`src/rtl/iir_inverse_filter.sv`:
```
// First-order inverse filter x[n] = y[n] - ((a*y[n-1]) >>> FRAC_W) as a 2-stage valid/ready pipeline.
// Define IIR_INV_SAT_EN to saturate the output and add the sat_flag port; otherwise the output wraps.
module iir_inverse_filter #(
   parameter int DATA_W = 8,
   parameter int COEF_W = 4,
   parameter int FRAC_W = 2
) (
   input  logic              clk,
   input  logic              rst,
   input  logic              clr,
   input  logic [COEF_W-1:0] a,
   input  logic              in_valid,
   output logic              in_ready,
   input  logic [DATA_W-1:0] in_data,
   output logic              out_valid,
   input  logic              out_ready,
   output logic [DATA_W-1:0] out_data
`ifdef IIR_INV_SAT_EN
   ,
   output logic              sat_flag
`endif
);

   localparam int PROD_W = DATA_W + COEF_W + 1;
   localparam int DIFF_W = DATA_W + COEF_W + 2;

   logic                     r_s1_v;
   logic                     r_s2_v;
   logic signed [DATA_W-1:0] r_y_prev;
   logic signed [DATA_W-1:0] r_s1_y;
   logic signed [PROD_W-1:0] r_s1_prod;
   logic        [DATA_W-1:0] r_out_data;
   logic                     r_sat;

   logic                     w_stall;
   logic                     w_accept;
   logic signed [DATA_W-1:0] w_hist;
   logic signed [COEF_W:0]   w_coef;
   logic signed [PROD_W-1:0] w_prod;
   logic signed [PROD_W-1:0] w_shift;
   logic signed [DIFF_W-1:0] w_diff;
   logic        [DATA_W:0]   w_narrow;

   // Returns {clipped, value}: the exact difference reduced to DATA_W bits.
   function automatic logic [DATA_W:0] narrow(input logic [DIFF_W-1:0] d);
`ifdef IIR_INV_SAT_EN
      logic [DIFF_W-DATA_W:0] top;
      top = d[DIFF_W-1:DATA_W-1];
      if ((&top) || (~|top)) begin
         narrow = {1'b0, d[DATA_W-1:0]};
      end else if (d[DIFF_W-1]) begin
         narrow = {1'b1, 1'b1, {(DATA_W-1){1'b0}}};
      end else begin
         narrow = {1'b1, 1'b0, {(DATA_W-1){1'b1}}};
      end
`else
      narrow = {1'b0, d[DATA_W-1:0]};
`endif
   endfunction

   assign w_stall   = r_s2_v & ~out_ready;
   assign in_ready  = ~w_stall;
   assign w_accept  = in_valid & ~w_stall;
   assign out_valid = r_s2_v;
   assign out_data  = r_out_data;
`ifdef IIR_INV_SAT_EN
   assign sat_flag  = r_sat;
`endif

   // A clear in the accept cycle forces zero history for that very sample.
   always_comb begin
      w_hist   = clr ? {DATA_W{1'b0}} : r_y_prev;
      w_coef   = {1'b0, a};
      w_prod   = w_hist * w_coef;
      w_shift  = r_s1_prod >>> FRAC_W;
      w_diff   = {{(DIFF_W-DATA_W){r_s1_y[DATA_W-1]}}, r_s1_y}
               - {{(DIFF_W-PROD_W){w_shift[PROD_W-1]}}, w_shift};
      w_narrow = narrow(w_diff);
   end

   // Stage 1: capture sample and product, track history.
   always_ff @(posedge clk) begin
      if (!rst) begin
         r_s1_v    <= 1'b0;
         r_s1_y    <= {DATA_W{1'b0}};
         r_s1_prod <= {PROD_W{1'b0}};
         r_y_prev  <= {DATA_W{1'b0}};
      end else if (w_accept) begin
         r_s1_v    <= 1'b1;
         r_s1_y    <= in_data;
         r_s1_prod <= w_prod;
         r_y_prev  <= in_data;
      end else begin
         if (!w_stall) begin
            r_s1_v <= 1'b0;
         end
         if (clr) begin
            r_y_prev <= {DATA_W{1'b0}};
         end
      end
   end

   // Stage 2: subtract and narrow into the output register.
   always_ff @(posedge clk) begin
      if (!rst) begin
         r_s2_v     <= 1'b0;
         r_out_data <= {DATA_W{1'b0}};
         r_sat      <= 1'b0;
      end else if (!w_stall) begin
         r_s2_v <= r_s1_v;
         if (r_s1_v) begin
            r_out_data <= w_narrow[DATA_W-1:0];
            r_sat      <= w_narrow[DATA_W];
         end
      end
   end

endmodule
```
`config.mk`:
```
export PLATFORM = ihp-sg13g2
export DESIGN_NAME = iir_inverse_filter
export DESIGN_NICKNAME = d
export VERILOG_FILES = /design/src/rtl/iir_inverse_filter.sv
export SDC_FILE = /design/constraint.sdc
export NUM_CORES = 1
export LEC_CHECK = 0
export BUFFER_PORTS_ARGS = -buffer_cell sg13g2_buf_2
export CAP_MARGIN = 15
export CORE_ASPECT_RATIO = 1.4
export CORE_UTILIZATION = 55
export CTS_CLUSTER_DIAMETER = 50
export CTS_CLUSTER_SIZE = 5
export DETAILED_ROUTE_END_ITERATION = 6
export PLACE_DENSITY = 0.79
export SYNTH_ARGS = -nofsm -noshare
export SYNTH_HDL_FRONTEND = slang
export SYNTH_SLANG_ARGS = --single-unit
```
`constraint.sdc`:
```
create_clock -name clk -period 2.55 [get_ports clk]
set_input_delay 0.255 -clock clk [delete_from_list [all_inputs] [get_ports clk]]
set_output_delay 0.255 -clock clk [all_outputs]
set_load 0.005 [all_outputs]
```
# ---- After elaboration in Yosys (flattened, before gate mapping)
# Index checks and enable logic that the tools add are counted.
dict set report totals {
  reg_bits 36
  elab_cells 18
  output_inout_bits 10
  input_bits 17
}
dict set report op_classes {
  reduce_logical 1
  bitwise 4
  n_eq_ne 1
  muxes 4
  n_mul 1
  add_sub_neg 1
}
# op count
set ops {}
lappend ops {{$mux W8} 2}
lappend ops {{$mul A8 B5 Y10} 1}
lappend ops {{$sub A8 B8 Y8} 1}
lappend ops {{$and A1 B1 Y1} 2}
lappend ops {{$mux W1} 2}
lappend ops {{$ne A2 B1 Y1 const B} 1}
lappend ops {{$not A1 Y1} 2}
lappend ops {{$reduce_and A2 Y1} 1}

# ---- Depth between registers and ports, before layout
# Gate-level depths: netlist (run 1).
dict set report logic_depth {
  depth_word 5
  depth_mapped 13
  mapped_depth_nobuf 10
}

# ---- Least setup slack after synthesis (run 1)
# OpenSTA, ideal clock, no wires.
dict set report synth_timing {
  path_type {reg2reg}
  start {register r_y_prev[2]}
  end {register r_s1_prod[8]}
  setup_time_ps 120
  path_slack_ps 857
  t_arrival_ps 1573
  path_stages_with_launch 12
  n_path_buf 1
  required_time_ps 2430
  synth_period_minus_slack_ps 1693
  path_cell_list {dfrbpq_1 > buf_2 > and2_1 > mux2_1 > a22oi_1 > mux2_1 > xnor2_1 > and2_1 > o21ai_1 > nor3_1 > or4_1 > nand3_1}
}
dict set report synth_via {
  elab_chain_len 2
}
# element line_no
set synth_lines {}
lappend synth_lines {{start: declaration} 29} ;# logic signed [DATA_W-1:0] r_y_prev;
lappend synth_lines {{start signal: assignment} 87} ;# r_y_prev <= {DATA_W{1'b0}};
lappend synth_lines {{start signal: assignment} 92} ;# r_y_prev <= in_data;
lappend synth_lines {{start signal: assignment} 98} ;# r_y_prev <= {DATA_W{1'b0}};
lappend synth_lines {{$mux W8} n/a}
lappend synth_lines {{$mul A8 B5 Y10} 74} ;# w_prod = w_hist * w_coef;
lappend synth_lines {{end signal: assignment} 86} ;# r_s1_prod <= {PROD_W{1'b0}};
lappend synth_lines {{end signal: assignment} 91} ;# r_s1_prod <= w_prod;
lappend synth_lines {{end: declaration} 31} ;# logic signed [PROD_W-1:0] r_s1_prod;
# Every way passes these cells.
# A chain may end at the register's enable or synchronous reset.

# ---- Final worst setup path (run 1)
dict set report layout_timing {
  start {register r_y_prev[1]}
  end {register r_s1_prod[8]}
}
# The elaborated chain is that of the path after synthesis.

==> results of run 1 <==
## state kept, by name, summed over array words and instances, names as in the netlist
signal     cells
r_s1_y         8
out_data       8
r_y_prev       8
r_s1_prod      8
out_valid      1
r_s1_v         1
## power by group through the flow
stage / sequential (mW) / combinational [mW] / clock [mW]
floorplan: 0.773 / 0.146 / 0
global placement: 0.779 / 0.174 / 0
detailed placement: 0.780 / 0.180 / 0
CTS: 0.771 / 0.181 / 0.270
global route: 0.773 / 0.206 / 0.300
finish: 0.771 / 0.182 / 0.262
## final timing paths
kind / startpoint / end / slack, ns / depth (start not counted)
setup / recovery: r_y_prev[1] / r_s1_prod[8] / 0.52 / 11
hold / removal: rst / out_valid / 0.21 / 3
setup reg to reg: r_y_prev[1] / r_s1_prod[8] / 0.52 / 11
hold reg to reg: out_data[0] / out_data[0] / 0.29 / 2
## metrics by stage
| stage | utilization (%) | power (mW) | cell area, µm² | hold slack (ns) |
|---|---|---|---|---|
| after floorplan | - | 0.919 | 5640 | 0.278 |
| after global placement | 60.9 | 0.953 | 5740 | 0.283 |
| after detailed placement | 60.9 | 0.959 | 5740 | 0.282 |
| after CTS | 62.6 | 1.22 | 5900 | 0.201 |
| after global routing | 62.6 | 1.28 | 5900 | 0.205 |
| final | 62.6 | 1.22 | 5900 | 0.210 |
## critical path, cell delays in order, from the launching register on
cell and delay (ns):
sg13g2_dfrbpq_1 0.21, sg13g2_buf_1 0.17, sg13g2_nand2_2 0.09, sg13g2_xor2_1 0.20
sg13g2_xnor2_1 0.25, sg13g2_nand2_2 0.11, sg13g2_nor3_2 0.15, sg13g2_nand2_2 0.10
sg13g2_o21ai_1 0.26, sg13g2_nor3_1 0.12, sg13g2_or4_1 0.23, sg13g2_nand3_1 0.04
## routing by layer
layer   GRT usage, %  vias up  part of all wire [%]
Metal1             -     1565                     -
Metal2          21.9     1329                    58
Metal3          9.65       86                    37
Metal4             0        0                   4.8
Metal5             0        -                     0
## layout by cell type (no fill, tap or decap), types with 15 or more instances in the layout
cell	n
sg13g2_buf_1	29
sg13g2_a21oi_1	41
sg13g2_nand2_1	56
sg13g2_and2_1	16
sg13g2_tiehi	34
sg13g2_o21ai_1	31
sg13g2_xnor2_1	19
sg13g2_a22oi_1	15
sg13g2_buf_2	26
sg13g2_dfrbpq_1	34
sg13g2_nand3_1	16
sg13g2_inv_1	20
sg13g2_nor2_1	41
## cell families after synthesis
group                  Yosys count  synth area share, %
AO/OA/AOI/OAI                   99                 18.1
XOR/XNOR                        27                 7.26
buffers and inverters           44                 7.84
flip-flops                      34                 30.9
multiplexers                     6                 2.02
other                            1                0.135
AND/OR/NAND/NOR                205                 33.7
## layout make-up
cell class | count | area (µm²) | area share, %
Inverter | 14 | 76.2 | 1.29
Tie cell | 34 | 247 | 4.18
Clock inverter | 6 | 32.7 | 0.554
Clock buffer | 9 | 131 | 2.21
Sequential cell | 34 | 1670 | 28.2
Multi-Input combinational cell | 337 | 3300 | 56.0
Timing Repair Buffer | 55 | 446 | 7.57
==> results.txt, run 1 <==
The proportion of netlist area held by the largest area contributor is 30.9%. Setup violations remaining at the end of the flow were counted as 0. In this run the post-CTS setup repair buffer count came out at 0. After synthesis, the most frequently instantiated cells are sg13g2_nand2_1 (56), sg13g2_a21oi_1 (41), sg13g2_nor2_1 (41). Summed over all cells, the static leakage comes to 241 nW. The post-place setup slack is 0.450 ns. The number of instances in the placed design is 474. In this run the power density over the cells is 206 nW/µm².

The switching portion of total power came out at 20.6%. The number of hold violations in the final report is 0, and the upper clock frequency limit is 493 MHz. The logs give 0 for the final-report max-slew violation count and 502 for the net count reported at finish. Relative to the synthesized area, the layout overhead comes to 9.31%. The worst pin sits at a relative slew slack of 84.4%. The maximum number of pins on one net before global-route repair is 9, and the number of buffers inserted by port buffering is 26. By instance count, the leading cell after synthesis is sg13g2_nand2_1. Once the floorplan was initialized, standard cells occupied 57.3% of the core. For this design the total switching power over the nets is 0.250 mW. In the final timing run, aggregate negative setup slack is 0 ns. The required arrival time at the worst endpoint was 2.65 ns; the post-synthesis register bit count was 34. The filler cells instantiated in the layout total 531. The worst setup path is captured at a flip-flop. Setup repair after global routing left no endpoint under its margin.

The first global-routing pass estimated 15800 µm of wire. The wire length on Metal2 was 5570 µm; the number of library cell types mapped by synthesis was 36. The tools report the Metal4 wire length as 464 µm. Counting along the longest clock path gives a buffer depth of 2.

Combinational logic burns 15.0% of the power. The root buffer cell chosen for the clock tree is sg13g2_buf_4. The tools report the number of global-route vias before repair as 2704. The run gives 0 as the count of hold buffers inserted by post-cts repair. After floorplanning, the core was divided into 30 placement rows. The worst-path maximum fanout works out to 7.

Using the TritonRoute via totals, the vias-per-cell ratio works out to 6.09. The congestion estimate from routability-driven global placement came to 0.470. 0 antenna diodes ended up in the layout.

For this floorplan the total number of well-tap instances is 0. The number of detailed-routing iterations run before antenna repair is 4. The sink count of the clock tree was 34; the fraction of the cycle the final worst path needs was 79.6%.

The tools report the clock network fraction of total power as 21.6%. Post-route minimum period: 2.03 ns. The post-layout worst setup margin came out at 0.520 ns. The finished layout holds 489 standard cells, fillers aside.

After the first detailed-routing iteration, the DRC count stood at 221. The run finished with clean final reports. The total wirelength of the detailed-routed design is 9590 µm, and the max-fanout violation count is 0. Proportion of synthesized chip area in sequential cells: 30.9%. The highest ir drop seen on vdd is 0.00528 V, and the number of gates resized after cts is 0.

Sorting the synthesized cells by area gives the leading types as sg13g2_dfrbpq_1 (31%), sg13g2_nand2_1 (7.5%), sg13g2_a21oi_1 (6.9%), sg13g2_nor2_1 (5.5%), sg13g2_o21ai_1 (5.2%). The fraction of layout instances using a drive strength above 1 works out to 9.00%. For this run, the leading register cell type out of synthesis is sg13g2_dfrbpq_1.

Transition time at the pin with the least slew margin: 0.390 ns. Maximum clock skew at final layout: 0.00381 ns. Chip height: 152 µm.

At the worst endpoint, the arrival time is 2.13 ns. The run gives 7810 µm as the placed wire-length estimate. For the sequential share of power, the log shows 63.5%.

Global routing finished with a remaining overflow of 0. The routed design uses 3560 µm of Metal3 wire. The synthesized instance count came out at 416. Core box area: 9420 µm².

The run gives 27 as the number of ports placed on the die boundary. The most area-hungry cell type in the Yosys netlist was sg13g2_dfrbpq_1. The clock-pin slew on the worst setup and hold paths is 0.04 ns, and the CTS H-tree depth is 3. Clock tree synthesis inserted a total of 9 buffers. The count of nets left with antenna violations once routing finished came out at 0. The initial antenna violation count was 0. Summing over every cut layer, the via total after detailed routing is 2980. In this run the cell area of the synthesized design comes to 5400 µm².

Area of the die: 18100 µm². The type of the most critical hold path is input port to flip-flop. The internal power component is 0.965 mW, and the per-instance average area after synthesis is 13.0 µm². The yosys synthesis warning count was 1. The run gives 7.53% as the overall routing resource usage.

The post-detailed-route wirelength per cell works out to 19.6 µm. For the DRC violations left, the log shows 0. By startpoint and endpoint, the worst setup path is classified as flip-flop to flip-flop. TritonCTS built the clock tree.

At the later pin of the worst-skew pair, clock insertion delay measures 0.22 ns. In this run the horizontal extent of the chip is 119 µm. The tool flagged a number of max-cap violations equal to 0. STA classifies the critical path startpoint as a flip-flop.
(Power assumes the default switching activity.)
==> run 2, diff against run 1 <==
- ABC_AREA: default -> 1
- PLACE_DENSITY: 0.79 -> 0.8
- clock period: 2.55 -> 2.1 ns (I/O delays scaled with it)
==> run 2 against run 1 <==
Against the previous run:
- power grew 20%
- first-iteration DRC count shrank 33%
- routed wire length shrank 21%
- worst hold slack lost 0.033 ns
- critical path depth grew 10
- clock skew shrank 0.00054 ns
- clock-buffer cell count is the same
- core utilization grew 4.3 points
- sequential share of layout area grew 4.1 points
- via count shrank 25%
==> results.txt, run 2 <==
The areal power density over the cells was 282 nW/µm² (+37%). The fill cell instance count of the final layout is 404 (-24%), and the highest ir drop seen on vdd is 0.00314 V (-41%). The run gives 7.04% (-0.49 points) as the overall routing resource usage. Proportion of netlist area held by the largest area contributor: 37.7% (+6.8 points). The worst-path maximum fanout came out at 5 (-2). The logs give 0.19 ns (-0.33 ns) for the flop-to-flop setup slack and 92.2% (+7.7 points) for the worst-case headroom to the max-slew limit.

The synthesized instance count was 330 (-21%). The library cell used most frequently in the layout, excluding fill and tap cells, is sg13g2_nand2_1. In the layout the commonest cells are sg13g2_nand2_1 (56), sg13g2_a21oi_1 (45), sg13g2_xnor2_1 (36). The tools report the placed wire-length estimate as 6190 µm (-21%). STA classifies the critical path startpoint as a flip-flop.

By startpoint and endpoint, the worst setup path is classified as flip-flop to flip-flop. The clock network latency to the later pin of the worst-skew pair is 0.22 ns (about the same), and the post-synthesis register bit count is 34 (unchanged). The run gives 9 (unchanged) as the TritonCTS buffer count. The number of buffers inserted by port buffering is 26 (unchanged), and the transition time at the pin with the least slew margin is 0.196 ns (-0.194 ns).

The type of the most critical hold path is input port to flip-flop. The tools report the maximum number of pins on one net before global-route repair as 9 (unchanged). The total number of vias was 2244 (-25%). Maximum clock skew at final layout: 0.00327 ns (-0.000540 ns). The run gives 4560 µm (-18%) as the wire length on Metal2. The tools report the area of all placed cells without fillers as 5150 µm² (-13%). Largest buffer count on any clock path: 2 (unchanged).

The chip height is 141 µm (-7.3%), and the number of library cell types mapped by synthesis is 23 (-36%). The count of hold buffers inserted by post-cts repair was 0 (unchanged); the number of global-route vias before repair was 2092 (-23%). The tools report the total number of placement rows as 27 (-10%).

The tools report the number of ports placed on the die boundary as 27 (unchanged). The total wirelength of the detailed-routed design came out at 7580 µm (-21%). The core box area is 7690 µm² (-18%), and the post-layout worst setup margin is 0.186 ns (-0.334 ns). The run gives 0 (unchanged) as the total inserted antenna cells.

STA classifies the critical path endpoint as a flip-flop. The per-instance average area after synthesis works out to 13.4 µm² (+3.2%). The run gives 3 (unchanged) as the CTS H-tree depth.

The most area-hungry cell type in the Yosys netlist was sg13g2_dfrbpq_1. The post-route minimum period is 1.91 ns (-0.116 ns). The tools report the post-place setup slack as -0.0396 ns (-0.490 ns). The logs give 522 MHz (+6.1%) for the upper clock frequency limit and 2760 µm (-22%) for the wire length on Metal3. The max-fanout violation count was 0 (unchanged); the post-detailed-placement cell area was 4940 µm² (-14%). The detail-routed via count per cell came out at 5.39 (-11%).

Total of max-cap violations: 0 (unchanged). The logs give 4 (unchanged) for the number of detailed-routing iterations run before antenna repair and 57.4% (+0.12 points) for the starting density of the core. The growth of design area from synthesis to finish works out to 16.6%. Ranked by total cell area, the synthesized netlist is headed by sg13g2_dfrbpq_1 (38%), sg13g2_xnor2_1 (12%), sg13g2_nand2_1 (9.5%), sg13g2_a21oi_1 (9.2%), sg13g2_xor2_1 (4.6%). The fraction of layout instances using a drive strength above 1 was 13.9% (+4.9 points). The sink count of the clock tree is 34 (unchanged).

The fraction of the cycle the final worst path needs was 91.1% (+12 points). Commonest register cell after synthesis: sg13g2_dfrbpq_1. The DRC violations left is 0 (unchanged), and the required arrival time at the worst endpoint is 2.21 ns (-0.44 ns). The global-route wire length before repair was 12300 µm (-22%); the Metal4 wire length was 259 µm (-44%). The arrival time of data at the critical path endpoint came out at 2.02 ns (-0.11 ns). The static power due to leakage was 180 nW (-26%). The yosys synthesis warning count came out at 1 (unchanged). Counting instances in the post-synthesis netlist gives the leading cell types as sg13g2_nand2_1 (58), sg13g2_a21oi_1 (45), sg13g2_xnor2_1 (36). The number of hold violations in the final report came out at 0 (unchanged).

The logs give 147 (-33%) for the iteration-0 DRC count of the detailed router and 0.483 (+2.9%) for the weighted congestion reported at the end of routability-driven placement. The width of the die is 111 µm (-6.7%). The number of instances in the placed design came out at 396 (-16%). The run gives 0 (unchanged) as the number of antenna-violating nets in the routed design.

TritonCTS built the clock tree. The final-report max-slew violation count was 0 (unchanged). The tree is rooted in a sg13g2_buf_4. The tap cell count came out at 0 (unchanged). The overflow left after global routing is 0 (unchanged), and the setup violation total in the final timing report is 0 (unchanged). The area of the die came out at 15600 µm² (-14%). The proportion of synthesized chip area in sequential cells was 37.7% (+6.8 points); the net count reported at finish was 429 (-15%).

The post-detailed-route wirelength per cell was 18.2 µm (-7.2%). The tools report the final non-filler cell total as 416 (-15%). The clock-pin slew on the worst setup and hold paths is 0.04 ns (about the same), and the total standard cell area after synthesis is 4420 µm² (-18%). The flow ran to the end, and the final reports show no timing, DRC or antenna violations. The most common cell in the synthesized netlist is sg13g2_nand2_1. The initial antenna violation count came out at 0 (unchanged).
## run 2: cell count changes after synthesis, sizes merged, moves of 15 or more
cell	change
buf	-23
nor2	-17
a22oi	-15
xnor2	+17
nor3	-15
inv	+16
## run 2: critical path, stage by stage, from the launching register on
cell             delay [ns]
sg13g2_dfrbpq_1        0.20
sg13g2_nand2_2         0.09
sg13g2_nor2_1          0.13
sg13g2_nand3_1         0.21
sg13g2_nand3_1         0.10
sg13g2_buf_1           0.09
sg13g2_nand3_1         0.07
sg13g2_and2_1          0.08
sg13g2_inv_1           0.04
sg13g2_nor2_1          0.05
sg13g2_o21ai_1         0.14
sg13g2_nand2_1         0.09
sg13g2_nand2_2         0.05
sg13g2_nand2_2         0.05
sg13g2_nand2_2         0.05
sg13g2_nand2_2         0.05
sg13g2_nand2_2         0.05
sg13g2_nand2_2         0.06
sg13g2_nand3_1         0.05
sg13g2_nand2_1         0.06
sg13g2_nor2b_2         0.06
sg13g2_nor2b_2         0.03
## run 2: worst paths after layout
| path | startpoint | to | cells past startpoint |
|---|---|---|---|
| worst max-delay path | r_y_prev[2] | r_s1_prod[9] | 21 |
| worst min-delay path | in_data[7] | r_s1_y[7] | 3 |
| worst max register to register | r_y_prev[2] | r_s1_prod[9] | 21 |
| worst min register to register | r_s1_y[7] | r_s1_y[7] | 2 |
## run 2: what timing repair did
item	CTS	global route
endpoints found under the setup margin	0	1
gates resized for setup	0	3
setup buffers	0	5
endpoints found under the hold margin	0	0
## run 2: where the power goes
group          switching (mW)  internal, mW
sequential             0.0175         0.925
combinational           0.112        0.0821
clock                   0.151         0.165
## run 2: area by class of cell
cell class | instances | area (µm²) | share of cell area, %
clock inverter | 6 | 32.7 | 0.634
multi-input combinational | 258 | 2520 | 49.0
clock buffer | 9 | 131 | 2.54
inverter | 30 | 178 | 3.45
tie | 34 | 247 | 4.79
timing repair buffer | 45 | 374 | 7.26
sequential | 34 | 1670 | 32.4
## run 2: logic make-up (layout without fill, tap and decap cells)
logic type / Yosys count / count (layout) / share of synthesized area (%)
buffers and inverters: 37 / 90 / 5.18
DFF: 34 / 34 / 37.7
and+or+nand+nor: 139 / 139 / 26.2
other: 1 / 34 / 0.164
xor gates and xnor gates: 50 / 50 / 16.4
AOI/OAI and AO/OA: 69 / 69 / 14.3
## run 2: metal layers
layer | global-route usage [%] | vias to the layer above | share of wire (%)
Metal1 | - | 1222 | -
Metal5 | 0 | - | 0
Metal3 | 8.87 | 60 | 36
Metal2 | 20.9 | 962 | 60
Metal4 | 0 | 0 | 3.4
## run 2: through the flow
stage | power, mW | util [%] | hold WS (ns) | TNS, ns
2_1_floorplan | 1.09 | - | 0.288 | 0
3_3_place_gp | 1.13 | 64.3 | 0.300 | 0
3_5_place_dp | 1.14 | 64.3 | 0.310 | -0.0396
4_1_cts | 1.46 | 66.4 | 0.165 | 0
5_1_grt | 1.52 | 67.0 | 0.165 | -0.0185
6_report | 1.45 | 67.0 | 0.177 | 0
==> run 3, diff against run 2 <==
- CORE_ASPECT_RATIO: 1.4 -> 0.5
==> run 3 against run 2 <==
Against the previous run:
- highest routed layer unchanged
- non-clock buffer count rose by 4
- global-route usage fell by 0.086 points
- power rose by 0.61%
- sequential share of layout area fell by 0.22 points
- critical endpoint unchanged
==> results.txt, run 3 (synthesized netlist as in run 2, its figures left out) <==
The fraction of the cycle the final worst path needs was 94.7% (+3.6 points). The combinational cell fraction of total power is 13.5% (about the same). The run gives 0 (unchanged) as the max-fanout violation count. The TritonCTS buffer count was 9 (unchanged); the weighted congestion reported at the end of routability-driven placement was 0.474 (-1.9%). The logs give 7640 µm² (-0.73%) for the core box area and 174 nW (-3.1%) for the static power due to leakage. The worst-case headroom to the max-slew limit came out at 92.0% (-0.15 points). The total inserted antenna cells was 0 (unchanged). The tools report the clock tree root driver cell as sg13g2_buf_4. Category of the worst setup path capture point: a flip-flop. The logs give 3 (unchanged) for the CTS H-tree depth and 95 (-35%) for the iteration-0 DRC count of the detailed router. The clock network latency to the later pin of the worst-skew pair is 0.22 ns (about the same), and the total of max-cap violations is 0 (unchanged).

The worst-path maximum fanout is 3 (-2), and the upper clock frequency limit is 503 MHz (-3.8%). The flow ran to the end, and the final reports show no timing, DRC or antenna violations. The total number of vias was 2229 (-0.67%). Areal power density over the cells: 282 nW/µm² (about the same). In the layout the commonest cells are sg13g2_nand2_1 (57), sg13g2_a21oi_1 (44), sg13g2_xnor2_1 (36). The worst setup path is of the flip-flop to flip-flop kind.

The maximum clock skew at final layout was 0.00375 ns (+0.000484 ns); the fill cell instance count of the final layout was 404 (unchanged). The number of buffers inserted by port buffering was 26 (unchanged); the growth of design area from synthesis to finish was 17.3%. The post-detailed-route wirelength per cell is 18.8 µm (+3.3%).

The final-report max-slew violation count is 0 (unchanged), and the sink count of the clock tree is 34 (unchanged). The tools report the overflow left after global routing as 0 (unchanged). The number of ports placed on the die boundary was 27 (unchanged); the area of all placed cells without fillers was 5180 µm² (+0.56%). The chip height works out to 98.4 µm (-30%). The worst setup path is launched from a flip-flop.

The wire length on Metal3 came out at 3460 µm (+25%). The total number of placement rows came out at 16 (-41%). Clock-pin slew on the worst setup and hold paths: 0.04 ns (about the same). The number of global-route vias before repair is 2198 (+5.1%), and the number of hold violations in the final report is 0 (unchanged). The internal power component is 1.17 mW (+0.11%). The number of antenna-violating nets in the routed design is 0 (unchanged).

Type of the most critical hold path: input port to flip-flop. The setup violation total in the final timing report was 0 (unchanged); the post-route minimum period was 1.99 ns (+0.0755 ns). Highest ir drop seen on vdd: 0.0100 V (+220%).

The run gives 64.5% (-0.3 points) as the sequential share of power. The count of hold buffers inserted by post-cts repair is 0 (unchanged), and the DRC violations left is 0 (unchanged). The run gives 7900 µm (+4.3%) as the total wirelength of the detailed-routed design. The net count reported at finish came out at 433 (+0.93%).

TritonCTS built the clock tree. The global-route wire length before repair was 12600 µm (+2.9%); the post-detailed-placement cell area was 4950 µm² (+0.15%). The clock network fraction of total power is 22.0% (+0.2 points). The tools report the switching power total as 0.288 mW (+2.7%). The logs give 238 µm (-8.1%) for the Metal4 wire length and 2 (unchanged) for the largest buffer count on any clock path. The width of the die works out to 162 µm (+46%). The arrival time of data at the critical path endpoint came out at 2.10 ns (+0.08 ns). The starting density of the core came out at 57.8% (+0.42 points). Leaving out fill and tap cells, the most frequent cell in the layout is sg13g2_nand2_1. The placed wire-length estimate is 6360 µm (+2.7%).

For the required arrival time at the worst endpoint, the log shows 2.21 ns (about the same). The area of the die is 15900 µm² (+1.9%). The maximum number of pins on one net before global-route repair is 9 (unchanged), and the final core area utilization is 67.8% (+0.87 points). The transition time at the pin with the least slew margin is 0.200 ns (+0.00367 ns), and the overall routing resource usage is 6.96% (-0.086 points).

The fraction of layout instances using a drive strength above 1 works out to 13.6% (-0.37 points). The wire length on Metal2 came out at 4210 µm (-7.8%). Initial antenna violation count: 0 (unchanged).

The switching portion of total power works out to 19.7% (+0.40 points). Tap cell count: 0 (unchanged). Number of detailed-routing iterations run before antenna repair: 4 (unchanged). The detail-routed via count per cell is 5.31 (-1.6%).
## run 3: final timing paths
| kind | startpoint | endpoint | slack, ns | cells past startpoint |
|---|---|---|---|---|
| setup / recovery | r_y_prev[1] | r_s1_prod[9] | 0.11 | 22 |
| hold / removal | rst | out_data[3] | 0.18 | 3 |
| setup reg to reg | r_y_prev[1] | r_s1_prod[9] | 0.11 | 22 |
| hold reg to reg | r_s1_v | r_s1_v | 0.32 | 2 |
## run 3: cell type report
type	count	area (µm²)	area share, %
Multi-Input combinational cell	258	2520	48.7
Sequential cell	34	1670	32.2
Timing Repair Buffer	49	403	7.78
Tie cell	34	247	4.76
Inverter	30	178	3.43
Clock buffer	9	131	2.52
Clock inverter	6	32.7	0.630
## run 3: metal layers
layer / share of wire, % / track usage (%) / up-vias
Metal5: 0 / 0 / -
Metal4: 3.0 / 0.329 / 0
Metal3: 44 / 10.9 / 43
Metal2: 53 / 17.5 / 963
Metal1: - / - / 1223
## run 3: power by group through the flow
| stage | combinational (mW) | sequential [mW] | clock [mW] |
|---|---|---|---|
| after floorplan | 0.137 | 0.948 | 0 |
| after global placement | 0.186 | 0.951 | 0 |
| after detailed placement | 0.191 | 0.952 | 0 |
| after CTS | 0.193 | 0.943 | 0.330 |
| after global routing | 0.224 | 0.945 | 0.355 |
| final | 0.198 | 0.943 | 0.322 |
## run 3: per-stage QoR
step                TNS, ns  total power [mW]  instances  setup WS (ns)  hold WS (ns)
floorplan                 0              1.09        363          0.329         0.288
global placement          0              1.14        397         0.0144         0.300
detailed placement  -0.0452              1.14        397        -0.0452         0.306
CTS                       0              1.47        412          0.136         0.174
global route        -0.0351              1.52        420        -0.0351         0.174
finish                    0              1.46        420          0.111         0.181
## run 3: worst max-delay path: stages (launching register included)
cell             delay [ns]
sg13g2_dfrbpq_1        0.22
sg13g2_nand2_2         0.09
sg13g2_nor2_2          0.10
sg13g2_nand2_2         0.06
sg13g2_xnor2_1         0.15
sg13g2_xor2_1          0.17
sg13g2_nand2b_1        0.10
sg13g2_nand2_1         0.07
sg13g2_nand2b_1        0.07
sg13g2_nand2_1         0.05
sg13g2_nor2_1          0.05
sg13g2_o21ai_1         0.14
sg13g2_nand2_1         0.09
sg13g2_nand2_2         0.05
sg13g2_nand2_2         0.05
sg13g2_nand2_2         0.05
sg13g2_nand2_2         0.05
sg13g2_nand2_2         0.05
sg13g2_nand2_2         0.06
sg13g2_nand3_1         0.05
sg13g2_nand2_1         0.07
sg13g2_nor2b_2         0.06
sg13g2_nor2b_2         0.03
## run 3: repair_timing
| action | in CTS | in global routing |
|---|---|---|
| setup buffers | 0 | 8 |
| gates resized for setup | 0 | 2 |
| endpoints found under the hold margin | 0 | 0 |
| endpoints found under the setup margin | 0 | 2 |
